### src/rtl/bit8mem_word_writer.sv
`default_nettype none
// ============================================================================
//  Module   : bit8mem_word_writer
//  Purpose  : Serialises DATA_W-bit words from a valid/ready stream into
//             consecutive byte writes at an auto-incrementing byte address.
//  Options  : WR_BIG_ENDIAN_EN - when defined, the most significant byte of
//             each word goes to the lowest address (default little-endian).
//  Revision : 1.0 - initial release
// ============================================================================
module bit8mem_word_writer #(
  parameter int ADDR_W = 27,
  parameter int DATA_W = 32,
  parameter int CNT_W  = 16
) (
  input  logic              clk,
  input  logic              reset,
  input  logic [ADDR_W-1:0] start_addr,
  input  logic              load_addr,
  input  logic [DATA_W-1:0] wr_data,
  input  logic              wr_valid,
  output logic              wr_ready,
  output logic [ADDR_W-1:0] mem_addr,
  output logic [7:0]        mem_wdata,
  output logic              mem_writeE,
  output logic              busy,
  output logic [CNT_W-1:0]  word_count
);

  localparam int BYTES = DATA_W / 8;
  localparam int IDX_W = (BYTES > 1) ? $clog2(BYTES) : 1;
  localparam logic [IDX_W-1:0] c_LAST_IDX = IDX_W'(BYTES - 1);

  typedef enum logic [0:0] {
    S_IDLE  = 1'b0,
    S_WRITE = 1'b1
  } state_t;

  state_t              state_q, state_d;
  logic [ADDR_W-1:0]   addr_ptr_q, addr_ptr_d;
  logic [IDX_W-1:0]    byte_idx_q, byte_idx_d;
  logic [DATA_W-1:0]   shift_q, shift_d;
  logic [CNT_W-1:0]    word_count_q, word_count_d;

  logic                w_last_byte;
  logic [7:0]          w_cur_byte;
  logic [DATA_W-1:0]   w_shift_next;

`ifdef WR_BIG_ENDIAN_EN
  assign w_cur_byte   = shift_q[DATA_W-1 -: 8];
  assign w_shift_next = shift_q << 8;
`else
  assign w_cur_byte   = shift_q[7:0];
  assign w_shift_next = shift_q >> 8;
`endif

  assign w_last_byte = (state_q == S_WRITE) && (byte_idx_q == c_LAST_IDX);

  always_comb begin
    state_d      = state_q;
    addr_ptr_d   = addr_ptr_q;
    byte_idx_d   = byte_idx_q;
    shift_d      = shift_q;
    word_count_d = word_count_q;
    wr_ready     = 1'b0;

    case (state_q)
      S_IDLE: begin
        // A pending address load blocks acceptance so the word lands at the new pointer.
        wr_ready = !load_addr;
        if (load_addr) begin
          addr_ptr_d = start_addr;
        end else if (wr_valid) begin
          shift_d    = wr_data;
          byte_idx_d = '0;
          state_d    = S_WRITE;
        end
      end

      S_WRITE: begin
        addr_ptr_d = addr_ptr_q + 1'b1;
        shift_d    = w_shift_next;
        byte_idx_d = byte_idx_q + 1'b1;
        if (w_last_byte) begin
          wr_ready     = 1'b1;
          word_count_d = word_count_q + 1'b1;
          byte_idx_d   = '0;
          // Taking the next word on the last byte keeps the write strobe gap-free.
          if (wr_valid) begin
            shift_d = wr_data;
          end else begin
            state_d = S_IDLE;
          end
        end
      end

      default: begin
        state_d = S_IDLE;
      end
    endcase
  end

  always_ff @(posedge clk) begin
    if (reset) begin
      state_q      <= S_IDLE;
      addr_ptr_q   <= '0;
      byte_idx_q   <= '0;
      shift_q      <= '0;
      word_count_q <= '0;
    end else begin
      state_q      <= state_d;
      addr_ptr_q   <= addr_ptr_d;
      byte_idx_q   <= byte_idx_d;
      shift_q      <= shift_d;
      word_count_q <= word_count_d;
    end
  end

  assign mem_writeE = (state_q == S_WRITE);
  assign busy       = (state_q == S_WRITE);
  assign mem_addr   = addr_ptr_q;
  assign mem_wdata  = (state_q == S_WRITE) ? w_cur_byte : 8'h00;
  assign word_count = word_count_q;

endmodule
`default_nettype wire

### config.mk
export PLATFORM = ihp-sg13g2
export DESIGN_NAME = bit8mem_word_writer
export DESIGN_NICKNAME = d
export VERILOG_FILES = /design/src/rtl/bit8mem_word_writer.sv
export SDC_FILE = /design/constraint.sdc
export NUM_CORES = 1
export LEC_CHECK = 0
export BUFFER_PORTS_ARGS = -buffer_cell sg13g2_buf_2
export CAP_MARGIN = 10
export CELL_PAD_IN_SITES_DETAIL_PLACEMENT = 0
export CELL_PAD_IN_SITES_GLOBAL_PLACEMENT = 1
export CORE_MARGIN = 22
export CORE_UTILIZATION = 38
export DETAILED_ROUTE_END_ITERATION = 7
export HOLD_SLACK_MARGIN = 0.05
export PLACE_DENSITY_LB_ADDON = 0.2
export SYNTH_ARGS = -nofsm -noshare
export SYNTH_HDL_FRONTEND = slang
export SYNTH_SLANG_ARGS = --single-unit
### constraint.sdc
create_clock -name clk -period 1.55 [get_ports clk]
set_clock_uncertainty 0.15 [all_clocks]
set_input_delay 0.0775 -clock clk [delete_from_list [all_inputs] [get_ports clk]]
set_output_delay 0.0775 -clock clk [all_outputs]
set_load 0.02 [all_outputs]
# Word-level counts from Yosys, hierarchy flattened
# Index checks and enable logic that the tools add are counted.
# classes
add_sub_neg	3
eq_ne	4
mux	18
bitwise_logic	1
n_reduce_logical	4
# ops
operator	count
two-way mux 32 bit	4
one-hot mux 32 bit (2 select lines)	1
one-hot mux 27 bit (2 select lines)	1
adder 27 x 1 -> 27 bit (second input constant)	1
two-way mux 27 bit	1
adder 16 x 1 -> 16 bit (second input constant)	1
two-way mux 8 bit	1
two-way mux 2 bit	3
!= test 2 bit (second input constant)	3
two-way mux 1 bit	4
one-hot mux 1 bit (2 select lines)	2
one-hot mux 2 bit (2 select lines)	1
AND reduction 2 bit	2
adder 2 x 1 -> 2 bit (second input constant)	1
== test 2 bit (second input constant)	1
logical AND 1 bit	1
zero test 1 bit	1
NOT 1 bit	1
# word_totals
register_bits	78
out_inout_bits	54

# Depth between registers and ports, before layout
# Gate-level depths: netlist (run 1).
# depth
word_depth	4
depth_mapped	7
mapped_depth_nobuf	5

# Worst setup path after synthesis (run 1)
# OpenSTA, ideal clock, no wires.
# synth_path
path_type	register -> register
startpoint	reg addr_ptr_q[0] (netlist: mem_addr[0])
endpoint	reg addr_ptr_q[26] (netlist: mem_addr[26])
arrival_time_ns	1.258
required_time_ns	1.272
path_slack_ns	0.014
stages_incl_launch_ff	8
path_buffers	2
synth_period_minus_slack_ns	1.536
cell_sequence	dfrbpq_1 > buf_8 > nand4_1 > or4_2 > buf_2 > nor3_1 > mux2_1 > o21ai_1
# synth_between
elab_chain_len	2
# synth_rtl
item	line	source
start: declaration	39	logic [ADDR_W-1:0] addr_ptr_q, addr_ptr_d;
start signal: assignment	111	addr_ptr_q <= addr_ptr_d;
adder 27 x 1 -> 27 bit	80	addr_ptr_d = addr_ptr_q + 1'b1;
one-hot mux 27 bit (2 select lines)	66	case (state_q)
# Every way passes these cells.
# A chain may end at the register's enable or synchronous reset.

# Worst setup path in the final report (run 1)
# layout_path
startpoint	reg addr_ptr_q[2] (netlist: mem_addr[2])
endpoint	reg addr_ptr_q[17] (netlist: mem_addr[17])
# Same word-level chain as after synthesis.

==> results.toml, run 1 <==
[sta]
drv_fanout = 1
fin_ws_ps = 75.44
holdWs_ps = 140.6
max_slew_margin_pct = 79.29
hold_viol_final = 0
setup-tns-final_ps = 0
tightest_slew_ps = 519.3
min_period_over_period_pct = 95.13
fmax_ghz = 0.6782
min_period_ps = 1475
report.final.slew_viol_count = 0
setup_viol = 0

[worst_hold_path]
hold_path.class = "flop to flop"

[floorplanning]
fp.coreArea_sq_um = 19800
start_util_pct = 38.54
die_width_microns = 185.7
die_y_microns = 185.7
dieArea_sq_um = 34500
taps = 0
rows = 37
io_pins = 117

[cts]
clk_latency_ps = 300
clk_path_buf_depth = 2
h-tree-depth = 4
path_clk_slew_ps = 30
root_buffer = "buf_8"
numClockSinks = 78
cts_made_buffers = 17
cts_tree = "built"

[place]
io_buffer_count = 116
dpl.hpwl_mm = 14.05
place_inst = 682
preCtsSetupSlack_ps = 43.18
gp_congestion = 0.5222
place_area_sq_um = 9402

[grt]
grt_first_pass_wirelength_mm = 28.07
metal2_usage_pct = 18.42
grt_max_degree = 17
grt.overflow.total = 0
metal4_usage_pct = 0
antenna_found_initial = 0
track_usage_pct = 7.235
grtUsagemetal3_pct = 11.35
grt_pass1_vias = 4341
busiest_layer = "Metal2"

[final_layout]
syn_to_final_growth_pct = 47.04
n_antenna_cell = 0
final_cell_area_sq_um = 11220
utilization_pct = 56.67
final_layout_size_suffix_gt1_share_pct = 20.37
fin_nets = 829
final_common_cell = "buf_2"
stdcell_count = 766
fillers = 1086
final_cell_mix = "buf_2, nor2_1, tiehi, dfrbpq_1, dlygate4sd3_1"

[yosys]
synth_cell_types = 32
ys_seq_elements = 78
synthCells = 469
netlist_area_sq_um = 7633
ys_seq_area_share_pct = 50.06
syn_avg_cell_area_sq_um = 16.28
ys_warn_count = 1

[run_status]
outcome = "finished, violations left"
violations = "fanout limit"

[routing]
drc_errors = 0
drtAntennaViolNets = 0
drt_pass1_iterations = 4
via_count = 4035
drtIter0Drc = 160
routed_wirelength_mm = 18.11
vias_per_cell = 5.268
wl_per_cell_microns = 23.64

[job]
cap_viol_max_count = 0

[worst_setup_path]
cp_max_fo = 6
cp.arrival_ps = 1500
worstPathRequired_ps = 1570
crit_type = "flop to flop"
critPathSlowestCell = "nor4_2"
slowest_delay_ps = 250
crit_path_end_kind = "flop"
worstSetupStartpointType = "flop"
crit_chain = "nand3_1 > nor4_2 > buf_1 > and3_1 > mux2_1 > a21oi_2"

[power]
vdd_drop_max_mv = 4.495
power.leakage_nw = 616.7
power_density_nw_per_um2 = 509.6
p_total_mw = 5.720
==> sequential cells by signal (all words and copies together) (netlist names) <==
| register | flops |
|---|---|
| shift_q | 32 |
| mem_addr | 27 |
| word_count | 16 |
| byte_idx_q | 2 |
| busy | 1 |
==> where the power goes <==
part	switching, mW	total [mW]	internal (mW)
clock	0.661	2.21	1.55
sequential	0.0583	2.93	2.87
combinational	0.283	0.581	0.298
total	1.00	5.72	4.72
==> what timing repair did <==
| action | in CTS | in global routing |
|---|---|---|
| pin swaps | 0 | 3 |
| setup endpoints to repair | 6 | 32 |
| setup buffers | 0 | 3 |
| gates resized for setup | 2 | 4 |
| hold buffers | 62 | 0 |
| endpoints found under the hold margin | 64 | 0 |
==> critical path, delay by kind of cell, from the launching register on <==
family                 cells  cell delay (ps)
muxes                      1              180
buffers and inverters      1              130
AOI/OAI and AO/OA          1               60
and+or+nand+nor            3              600
DFF                        1              230
==> Yosys cell counts <==
library cell	count	area (sq um)
nand3_1	20	181.4
and4_1	7	101.6
a221oi_1	6	87.09
inv_1	12	65.32
a21oi_1	27	244.9
or4_2	2	32.66
and2_1	13	117.9
tiehi	1	7.258
nor2b_1	3	27.22
buf_1	29	210.5
nor2_1	86	624.2
buf_8	2	47.17
nor4_2	1	21.77
a22oi_1	8	86.79
o21ai_1	18	163.3
nor4_1	3	32.66
a21o_1	3	38.10
a21oi_2	2	29.03
dfrbpq_1	78	3821
or2_1	1	9.072
nand3b_1	3	38.10
and3_1	4	50.80
nand4_1	12	130.6
xor2_1	8	116.1
nor3_1	38	344.7
nor2_2	1	10.89
xnor2_1	8	116.1
buf_2	2	18.14
nor3_2	2	32.66
mux2_1	29	526.2
nand2_1	35	254.0
nand2b_1	5	45.36
==> worst paths after layout <==
check / startpoint / end / slack (ps) / depth (start not counted)
worst min register to register: shift_q[31]$_SDFFE_PP0P_ / shift_q[31]$_SDFFE_PP0P_ / 140 / 2
worst max register to register: mem_addr[2]$_SDFFE_PP0P_ / mem_addr[17]$_SDFFE_PP0P_ / 80 / 6
worst min-delay path: shift_q[31]$_SDFFE_PP0P_ / shift_q[31]$_SDFFE_PP0P_ / 140 / 2
worst max-delay path: mem_addr[2]$_SDFFE_PP0P_ / mem_addr[17]$_SDFFE_PP0P_ / 80 / 6
==> routing by layer <==
metal / up-vias / wire length (microns) / share of wire (%)
Metal1: 2206 / - / -
Metal2: 1790 / 10030 / 55
Metal5: - / 0 / 0
Metal4: 0 / 99 / 0.55
Metal3: 39 / 7983 / 44
==> cells by family (layout without fill, tap and decap cells) <==
logic type | count (synthesis) | after routing | share of synthesized area (%)
other | 1 | 78 | 0.09508
flip-flops | 78 | 78 | 50.06
AND/OR/NAND/NOR | 236 | 236 | 26.93
multiplexers | 29 | 29 | 6.894
AO/OA/AOI/OAI | 64 | 64 | 8.506
buffers and inverters | 45 | 265 | 4.469
XOR/XNOR | 16 | 16 | 3.043
==> cell type report <==
| type | instances | area, sq um | share of cell area, % |
|---|---|---|---|
| clock buffer | 17 | 749.3 | 6.676 |
| clock inverter | 2 | 10.89 | 0.09699 |
| inverter | 12 | 65.32 | 0.5820 |
| multi-input combinational | 345 | 3482 | 31.02 |
| sequential | 78 | 3823 | 34.06 |
| tie | 78 | 566.1 | 5.044 |
| timing repair buffer | 234 | 2527 | 22.52 |
(Power assumes the default switching activity.)
==> run 2, diff against run 1 <==
--- a/config.mk
+++ b/config.mk
@@ -10,7 +10,7 @@
 export CELL_PAD_IN_SITES_DETAIL_PLACEMENT = 0
 export CELL_PAD_IN_SITES_GLOBAL_PLACEMENT = 1
 export CORE_MARGIN = 22
-export CORE_UTILIZATION = 38
+export CORE_UTILIZATION = 40
 export DETAILED_ROUTE_END_ITERATION = 7
 export HOLD_SLACK_MARGIN = 0.05
 export PLACE_DENSITY_LB_ADDON = 0.2
==> constraint.sdc (replaced) <==
create_clock -name clk -period 1.7 [get_ports clk]
set_clock_uncertainty 0.15 [all_clocks]
set_input_delay 0.085 -clock clk [delete_from_list [all_inputs] [get_ports clk]]
set_output_delay 0.085 -clock clk [all_outputs]
set_load 0.02 [all_outputs]
==> run 2 against run 1 <==
Net effect: the run still ends with fanout limit unresolved; sequential share of layout area rose by 1.5 points; worst setup slack improved by 33 ps; clock power fell by 46%; maximum frequency fell by 7.3%; clock-buffer cell count did not move; utilization rose by 0.72 points; global-route usage rose by 0.32 points; via count fell by 0.40%; combinational power fell by 11%; highest routed layer unchanged; non-clock buffer count fell by 9.
==> results.toml, run 2 (synthesis results as in run 1) <==
[run_status]
outcome = "finished, violations left"
violations = "fanout limit"

[worst_setup_path]
slowest_delay_ps = 310
worstSetupStartpoint = "mem_addr[1]$_SDFFE_PP0P_"
critPathSlowestCell = "or4_2"
crit_chain = "nand4_1 > or4_2 > nor3_1 > mux2_1 > o21ai_1"
cp.arrival_ps = 1650
crit_type = "flop to flop"
cp_max_fo = 7
worstRegToRegCells = 5
reg2reg_from = "mem_addr[1]$_SDFFE_PP0P_"
crit_path_end_kind = "flop"
worstPathRequired_ps = 1760
crit_cells = 5
worstSetupStartpointType = "flop"
r2r_slack_ps = 110
path_delay_family = "simple AND/OR/NAND/NOR gates"
worst-path-buf-inv = 0

[routing]
drtIter0Drc = 149
dr_wl_metal4_microns = 359
drt_pass1_iterations = 4
drtAntennaViolNets = 0
via_count = 4019
routed_wirelength_mm = 17.98
drc_errors = 0
dr_wl_metal3_mm = 7.977
drt-metal2-wl_mm = 9.646
wl_per_cell_microns = 23.76
vias_per_cell = 5.309

[cts]
clk_latency_ps = 340
cts_tree = "built"
root_buffer = "buf_4"
cts_made_buffers = 17
clk_path_buf_depth = 2
numClockSinks = 78
path_clk_slew_ps = 40
h-tree-depth = 4

[final_layout]
final_cell_mix = "buf_2, nor2_1, dfrbpq_1, tiehi, dlygate4sd3_1"
n_antenna_cell = 0
utilization_pct = 57.39
final_layout_size_suffix_gt1_share_pct = 19.55
largest_reg_flops = 32
final_common_cell = "buf_2"
syn_to_final_growth_pct = 40.96
top_register = "shift_q"
fin_nets = 820

[job]
cap_viol_max_count = 0

[sta]
max_slew_margin_pct = 81.15
fmax_ghz = 0.6284
min_period_over_period_pct = 93.60
holdWs_ps = 134.8
drv_fanout = 1
report.final.slew_viol_count = 0
setup-tns-final_ps = 0
hold_viol_final = 0
tightest_slew_ps = 472.6
min_period_ps = 1591
setup_viol = 0
grt_setup_unrepaired = "no"

[floorplanning]
start_util_pct = 40.72
dieArea_sq_um = 33180
die_y_microns = 182.1
taps = 0
die_width_microns = 182.1
rows = 36
io_pins = 117
fp.coreArea_sq_um = 18750

[power]
power_density_nw_per_um2 = 407.7
power.leakage_nw = 562.7
p_total_mw = 4.387
vdd_drop_max_mv = 9.993

[grt]
grt_first_pass_wirelength_mm = 28.51
grt.overflow.total = 0
grt_pass1_vias = 4370
track_usage_pct = 7.558
grt_max_degree = 17
antenna_found_initial = 0

[worst_hold_path]
min-delay-start = "start_addr[10]"
worstHoldPathCells = 4
hold_path.class = "input pin to flop"

[place]
gp_congestion = 0.5409
io_buffer_count = 116
dpl.hpwl_mm = 13.66
[run 2: cell types whose count changed in the layout (fill, tap and decap cells not counted), sizes merged]
cell	delta
buf	-11
dlygate4sd3	+2
[run 2: where the power goes]
group / switching [mW] / internal, mW / total [mW]
Sequential: 0.0545 / 2.61 / 2.67
Combinational: 0.253 / 0.264 / 0.517
Clock: 0.488 / 0.713 / 1.20
Total: 0.796 / 3.59 / 4.39
[run 2: final timing paths]
path	to
setup / recovery	mem_addr[26]$_SDFFE_PP0P_
hold / removal	mem_addr[10]$_SDFFE_PP0P_
setup reg to reg	mem_addr[26]$_SDFFE_PP0P_
hold reg to reg	shift_q[28]$_SDFFE_PP0P_
[run 2: what timing repair did]
action	CTS	global route
setup buffers	0	0
resized for setup	0	4
setup endpoints to repair	0	10
hold buffers	64	0
endpoints found under the hold margin	67	0
[run 2: through the flow]
stage | worst slack, ps | instance area [sq um] | cells
after CTS | 62.73 | 10750 | 757
after detailed placement | 140.1 | 9301 | 674
after global placement | 176.9 | 9301 | 674
final | 108.7 | 10760 | 757
after floorplan | 163.8 | 8192 | 546
after global routing | 16.85 | 10760 | 757
[run 2: layer usage]
layer / vias up / share of wire (%) / GRT usage [%]
Metal4: 0 / 2.0 / 0.3394
Metal2: 1802 / 54 / 18.73
Metal3: 43 / 44 / 11.97
Metal1: 2174 / - / -
Metal5: - / 0 / 0
[run 2: worst register-to-register path, stage by stage (launching register included)]
cell and delay [ps]:
dfrbpq_1 240, nand4_1 260, or4_2 310, nor3_1 230, mux2_1 220, o21ai_1 40
[run 2: layout make-up]
cell class / instances / area [sq um]
multi-input combinational: 345 / 3471
tie: 78 / 566.1
clock inverter: 2 / 10.89
sequential: 78 / 3821
timing repair buffer: 225 / 2433
clock buffer: 17 / 391.9
inverter: 12 / 65.32
fill: 1041 / 7987
